## src/rtl/lab_pc_pkg.sv

```systemverilog
// lab_pc_pkg: shared FSM states, 7-segment table and popcount for the lab PC allocator
package lab_pc_pkg;
  typedef enum logic {IDLE, GRANT} state_t;
  localparam int MAX_PCS = 9;
  localparam logic [6:0] SEG_TAB [10] = '{
    7'b1111110, 7'b0110000, 7'b1101101, 7'b1111001, 7'b0110011,
    7'b1011011, 7'b1011111, 7'b1110000, 7'b1111111, 7'b1111011
  };
  localparam logic [6:0] SEG_DASH = 7'b0000001;
  function automatic logic [3:0] popcount(input logic [MAX_PCS-1:0] m);
    popcount = '0;
    for (int i = 0; i < MAX_PCS; i++) popcount = popcount + {3'b000, m[i]};
  endfunction
  function automatic logic [6:0] seg_of(input logic [3:0] v);
    return (v < 4'd10) ? SEG_TAB[v] : SEG_DASH;
  endfunction
endpackage

```

## src/rtl/lab_pc_alloc_ctrl_rr_pick.sv

```systemverilog
// lab_pc_rr_pick: first free machine scanning upward from ptr+1 with wrap
module lab_pc_rr_pick #(
  parameter int N_PCS = 5,
  parameter int ID_W = 3
) (
  input  logic [N_PCS-1:0] busy,
  input  logic [ID_W-1:0]  ptr,
  output logic             found,
  output logic [ID_W-1:0]  id
);
  int j;
  always_comb begin
    found = 1'b0;
    id = '0;
    j = 0;
    // descending offset so the nearest free index is written last and wins
    for (int k = N_PCS; k >= 1; k--) begin
      j = (int'(ptr) + k) % N_PCS;
      if (!busy[j]) begin
        found = 1'b1;
        id = ID_W'(j);
      end
    end
  end
endmodule

```

## src/rtl/lab_pc_alloc_ctrl.sv

```systemverilog
// lab_pc_alloc_ctrl: round-robin lab PC allocator with occupancy mask and free-count display
// Optional session auto-release with LAB_PC_TIMEOUT_EN.
module lab_pc_alloc_ctrl
  import lab_pc_pkg::*;
#(
  parameter int N_PCS = 5,
  parameter int ID_W = 3,
  parameter int TIMEOUT_CYCLES = 1000
) (
  input  logic             clk,
  input  logic             rst,
  input  logic             req_valid,
  output logic             req_ready,
  output logic             grant_valid,
  output logic [ID_W-1:0]  grant_id,
  input  logic             rel_valid,
  input  logic [ID_W-1:0]  rel_id,
  output logic             rel_err,
  output logic [N_PCS-1:0] busy,
  output logic [3:0]       free_count,
  output logic             full,
  output logic [6:0]       seg
`ifdef LAB_PC_TIMEOUT_EN
  ,
  output logic             timeout_valid,
  output logic [ID_W-1:0]  timeout_id
`endif
);
  if (N_PCS < 1 || N_PCS > MAX_PCS || (1 << ID_W) < N_PCS || TIMEOUT_CYCLES < 2) begin : g_bad_params
    $error("lab_pc_alloc_ctrl: illegal parameters");
  end
  state_t state_q, state_d;
  logic [N_PCS-1:0] busy_q, busy_d;
  logic [ID_W-1:0] ptr_q, ptr_d, id_q, id_d, pick_id;
  logic rel_err_q, rel_err_d, full_q, full_d, pick_found, accept, rel_ok;
  logic [3:0] free_count_q, free_count_d;
  logic [6:0] seg_q, seg_d;
  lab_pc_rr_pick #(.N_PCS(N_PCS), .ID_W(ID_W)) u_pick (
    .busy(busy_q), .ptr(ptr_q), .found(pick_found), .id(pick_id)
  );
  assign req_ready = (state_q == IDLE) && !full_q;
  assign accept = req_ready && req_valid && pick_found;
  // the machine in its GRANT cycle is already marked busy, so it is excluded explicitly
  assign rel_ok = rel_valid && (int'(rel_id) < N_PCS) && busy_q[rel_id]
                  && !((state_q == GRANT) && (rel_id == id_q));
`ifdef LAB_PC_TIMEOUT_EN
  localparam int CW = $clog2(TIMEOUT_CYCLES + 1);
  logic [CW-1:0] cnt_q [N_PCS];
  logic [CW-1:0] cnt_d [N_PCS];
  logic to_fire, to_valid_q, to_valid_d;
  logic [ID_W-1:0] to_id, to_id_q, to_id_d;
  always_comb begin
    to_fire = 1'b0;
    to_id = '0;
    for (int i = N_PCS - 1; i >= 0; i--) begin
      if (busy_q[i] && cnt_q[i] == CW'(TIMEOUT_CYCLES - 1)) begin
        to_fire = 1'b1;
        to_id = ID_W'(i);
      end
    end
    // expired counters hold at the limit until their machine gets its turn
    for (int i = 0; i < N_PCS; i++)
      cnt_d[i] = (accept && pick_id == ID_W'(i)) ? '0 :
                 (busy_q[i] && cnt_q[i] != CW'(TIMEOUT_CYCLES - 1)) ? cnt_q[i] + 1'b1 : cnt_q[i];
    to_valid_d = to_fire;
    to_id_d = to_fire ? to_id : to_id_q;
  end
  always_ff @(posedge clk) begin
    if (rst) begin
      cnt_q <= '{default: '0};
      to_valid_q <= 1'b0;
      to_id_q <= '0;
    end else begin
      cnt_q <= cnt_d;
      to_valid_q <= to_valid_d;
      to_id_q <= to_id_d;
    end
  end
  assign timeout_valid = to_valid_q;
  assign timeout_id = to_id_q;
`endif
  always_comb begin
    busy_d = busy_q;
    ptr_d = ptr_q;
    id_d = id_q;
    rel_err_d = rel_valid && !rel_ok;
    if (rel_ok) busy_d[rel_id] = 1'b0;
`ifdef LAB_PC_TIMEOUT_EN
    if (to_fire) busy_d[to_id] = 1'b0;
`endif
    if (accept) begin
      busy_d[pick_id] = 1'b1;
      ptr_d = pick_id;
      id_d = pick_id;
    end
    state_d = accept ? GRANT : IDLE;
    free_count_d = 4'(N_PCS) - popcount(MAX_PCS'(busy_d));
    full_d = free_count_d == 4'd0;
    seg_d = seg_of(free_count_d);
  end
  always_ff @(posedge clk) begin
    if (rst) begin
      state_q <= IDLE;
      busy_q <= '0;
      ptr_q <= ID_W'(N_PCS - 1);
      id_q <= '0;
      rel_err_q <= 1'b0;
      free_count_q <= 4'(N_PCS);
      full_q <= 1'b0;
      seg_q <= seg_of(4'(N_PCS));
    end else begin
      state_q <= state_d;
      busy_q <= busy_d;
      ptr_q <= ptr_d;
      id_q <= id_d;
      rel_err_q <= rel_err_d;
      free_count_q <= free_count_d;
      full_q <= full_d;
      seg_q <= seg_d;
    end
  end
  assign grant_valid = state_q == GRANT;
  assign grant_id = id_q;
  assign rel_err = rel_err_q;
  assign busy = busy_q;
  assign free_count = free_count_q;
  assign full = full_q;
  assign seg = seg_q;
endmodule

```

## config.mk

```make
export PLATFORM = ihp-sg13g2
export DESIGN_NAME = lab_pc_alloc_ctrl
export DESIGN_NICKNAME = d
export VERILOG_FILES = /design/src/rtl/lab_pc_pkg.sv /design/src/rtl/lab_pc_alloc_ctrl_rr_pick.sv /design/src/rtl/lab_pc_alloc_ctrl.sv
export SDC_FILE = /design/constraint.sdc
export NUM_CORES = 1
export LEC_CHECK = 0
export ABC_CLOCK_PERIOD_IN_PS = 3200
export BUFFER_PORTS_ARGS = -buffer_cell sg13g2_buf_4
export CAP_MARGIN = 40
export CORE_AREA = 18 18 100 103
export DETAILED_ROUTE_END_ITERATION = 12
export DIE_AREA = 0 0 118 121
export PLACE_DENSITY = 0.8
export RECOVER_POWER = 50
export SETUP_SLACK_MARGIN = 0.2
export SYNTH_ARGS = -nofsm -noshare
export SYNTH_HDL_FRONTEND = slang
export SYNTH_SLANG_ARGS = --single-unit
```

## constraint.sdc

```tcl
create_clock -name clk -period 3.2 [get_ports clk]
set_input_delay 0.32 -clock clk [delete_from_list [all_inputs] [get_ports clk]]
set_output_delay 0.32 -clock clk [all_outputs]
set_load 0.05 [all_outputs]
```

==> flow_summary.yaml <==
critical_path:
  worst-path-buf-inv: 3
  worst_path_largest_cell_delay_ns: 0.28
  cp-start-kind: "register"
  cp_slowest_cell: "sg13g2_a221oi_1"
  worstPathMaxFanout: 8
  reg2reg_setup_slack_ns: 0.43
  path_class: "reg2reg"
  worst_ep_arrival_time_ns: 2.84
  setup.worst_path.end_class: "register"
  path_delay_family: "compound AO/OA/AOI/OAI gates"
  worstPathCellList: "buf_1, buf_1, buf_1, nand2b_1, a21oi_1, a21oi_2, a221oi_1, and4_1, or2_1, nor2_1, nor3_1, a221oi_1, a21oi_1, o21ai_1, mux2_1"
  cpMostUsedCell: "sg13g2_buf_1"
  worst_ep_required_time_ns: 3.28
synthesis:
  synth_top_cell_area_share_pct: 26.5
  synth_compound_gate_area_share_pct: 21.0
  synth_simple_gate_area_share_pct: 32.6
  syn_area_per_cell_sq_um: 13.5
  cell_taking_the_most_area_after_synthesis: "sg13g2_dfrbpq_1"
  synth_mux_area_share_pct: 6.12
  netlist-cell-type-count: 41
  ys_top_cells_by_count: "sg13g2_nor2_1, sg13g2_dfrbpq_1, sg13g2_a21oi_1"
  ys_dominant_reg_cell: "sg13g2_dfrbpq_1"
  number_of_cells_produced_by_synthesis: 288
  ys_seq_area_share_pct: 26.5
  synth_xor_area_share_pct: 2.24
  combinational_family_with_the_most_area_after_synthesis: "simple AND/OR/NAND/NOR gates"
  total_standard_cell_area_after_synthesis_sq_um: 3880
  ys_warn_count: 1
  synth.most_common_cell: "sg13g2_nor2_1"
  synth_seq_cells: 21
  netlist_top_cells_area: "sg13g2_dfrbpq_1, sg13g2_nor2_1, sg13g2_mux2_1, sg13g2_a221oi_1, sg13g2_a21oi_1"
clock_tree:
  clock_latency_ns: 0.19
  clk_transition_reported_paths_ns: 0.04
  cts-root-buf: "sg13g2_buf_4"
  cts_tree: "done"
  cts_inserted_buffers: 5
  ctsHoldBuffers: 0
  htree_num_levels: 2
  cts_buffer_depth: 2
  cts_sinks: 21
min_path:
  holdCritPathClass: "in2reg"
timing:
  timing.slew.headroom_pct: 88.0
  timing.clock.skew_ns: 0.00344
  rsz0062_at_grt: "no"
  final_period_minus_worst_setup_slack_ns: 2.77
  period_share_pct: 86.4
  final-max-slew-violation-count: 0
  max_freq_ghz: 0.361
  drv_fanout: 0
  setup_ws_ns: 0.434
  setup_viol: 0
  tightestPinTransition_ns: 0.301
  timing_hold_violations_final: 0
  setup_tns_ns: 0
cells_and_area:
  area_added_between_synthesis_and_finish_pct: 9.16
  fillCellCount: 386
  nNetsFinal: 358
  regArea_sq_um: 1030
  total_area_of_multi_input_combinational_cells_sq_um: 2410
  drive_gt1_share_pct: 8.52
  diodes: 0
routing:
  vias_per_std_cell: 6.30
  first_pass_iters: 4
  route.vias.total: 2218
  drc: 0
  route.detailed.wl_per_inst_um: 22.5
  drtIter0Drc: 140
  route.antenna.remaining_nets: 0
  drt_wl_total_um: 7930
floorplanning:
  chipWidth_um: 118
  io_pins: 30
  n_tap_cell: 0
  die_y_um: 121
  core.rowCount: 22
  fp.coreArea_sq_um: 6790
  die_area_sq_um: 14300
  initial_core_util_pct: 57.2
run:
  maxcap_viol_count: 0
power:
  cell_leakage_power_uw: 0.174
  power_density_nw_per_um2: 345
  ir_worst_vdd_mv: 2.91
placement:
  pre_cts_ws_ns: 0.365
  numPortBuffers: 28
  finalWeightedCongestion: 0.524
  detailed_place_hpwl_um: 6310
grt:
  grt_pass1_vias: 2120
  grt_overflow: 0
  all_layer_global_routing_usage_pct: 7.61
  global_route_wire_length_before_repair_um: 12500
  grt_max_degree: 9
  initial_antenna_violation_count: 0
run_status:
  outcome: "finished, final reports clean"
==> what timing repair did <==
| item | 4_1_cts | 5_1_grt |
|---|---|---|
| setup buffers | 0 | 7 |
| resized for setup | 0 | 1 |
| endpoints found under the setup margin | 0 | 8 |
==> registers in the layout, indices dropped and copies added (netlist names) <==
signal and cells:
seg 6, busy 5, free_count 3, ptr_q 3, full 1, grant_id 1, grant_valid 1, rel_err 1
==> cells by family after synthesis <==
kind of cell / count (synthesis)
compound gates: 75
xor+xnor: 6
buf+inv: 34
flops: 21
mux: 12
other cells: 2
simple gates: 138
==> stage by stage <==
stage          instances  util (%)  hold WS (ns)  total power (uW)  area [sq um]
5_1_grt              352      62.5         0.266              1570          4240
3_3_place_gp         337      62.4         0.401              1330          4230
6_report             352      62.5         0.279              1460          4240
2_1_floorplan        308         -         0.392              1190          4030
3_5_place_dp         337      62.4         0.406              1340          4230
4_1_cts              345      63.7         0.276              1460          4320
==> routing by layer <==
metal   wire (um)  track usage (%)  vias to the layer above
Metal2       3980             18.7                      996
Metal4        413            0.346                        0
Metal1          -                -                     1146
Metal3       3540             12.3                       76
Metal5          0                0                        -
==> path summary, 6_finish.rpt <==
kind	from	to	depth (start not counted)
min reg2reg	grant_id[2]	grant_id[2]	2
max reg2reg	ptr_q[2]	free_count[1]	15
max	ptr_q[2]	free_count[1]	15
min	rst	busy[2]	2
==> layout by cell type, fill, tap and decap left out, drive strengths merged <==
cell type,synthesis,layout
a22oi,11,11
dfrbpq,21,21
and2,10,10
nand4,4,4
or2,5,5
nand2,20,20
a21oi,21,21
tiehi,1,21
or3,1,1
nand2b,13,13
nand3,17,17
buf,20,62
nor2b,11,11
mux4,1,1
nor2,32,32
xnor2,5,5
inv,13,16
nand3b,5,5
nor4,3,3
a221oi,13,13
and3,3,3
mux2,11,11
a21o,11,11
or4,1,1
and4,3,3
tielo,1,1
nor3,10,10
xor2,1,1
o21ai,19,19
==> cell type report <==
class,count,share of cell area [%]
Clock inverter,3,0.385
Inverter,13,1.67
Tie cell,22,3.77
Multi-Input combinational cell,231,57.0
Sequential cell,21,24.3
Clock buffer,5,1.71
Timing Repair Buffer,57,11.2
==> power by group <==
group	total, uW	switching (uW)	internal (uW)
clock	122	61.1	60.4
combinational	881	539	342
sequential	461	34.1	427
==> worst register-to-register path, delay by kind of cell, from the launching register on <==
kind	cells	stage delay [ns]
flip-flops	1	0.27
buffers and inverters	3	0.50
multiplexers	1	0.19
AND/OR/NAND/NOR	5	0.76
AO/OA/AOI/OAI	6	0.94
Note: power is estimated with default switching activity, not from simulation.
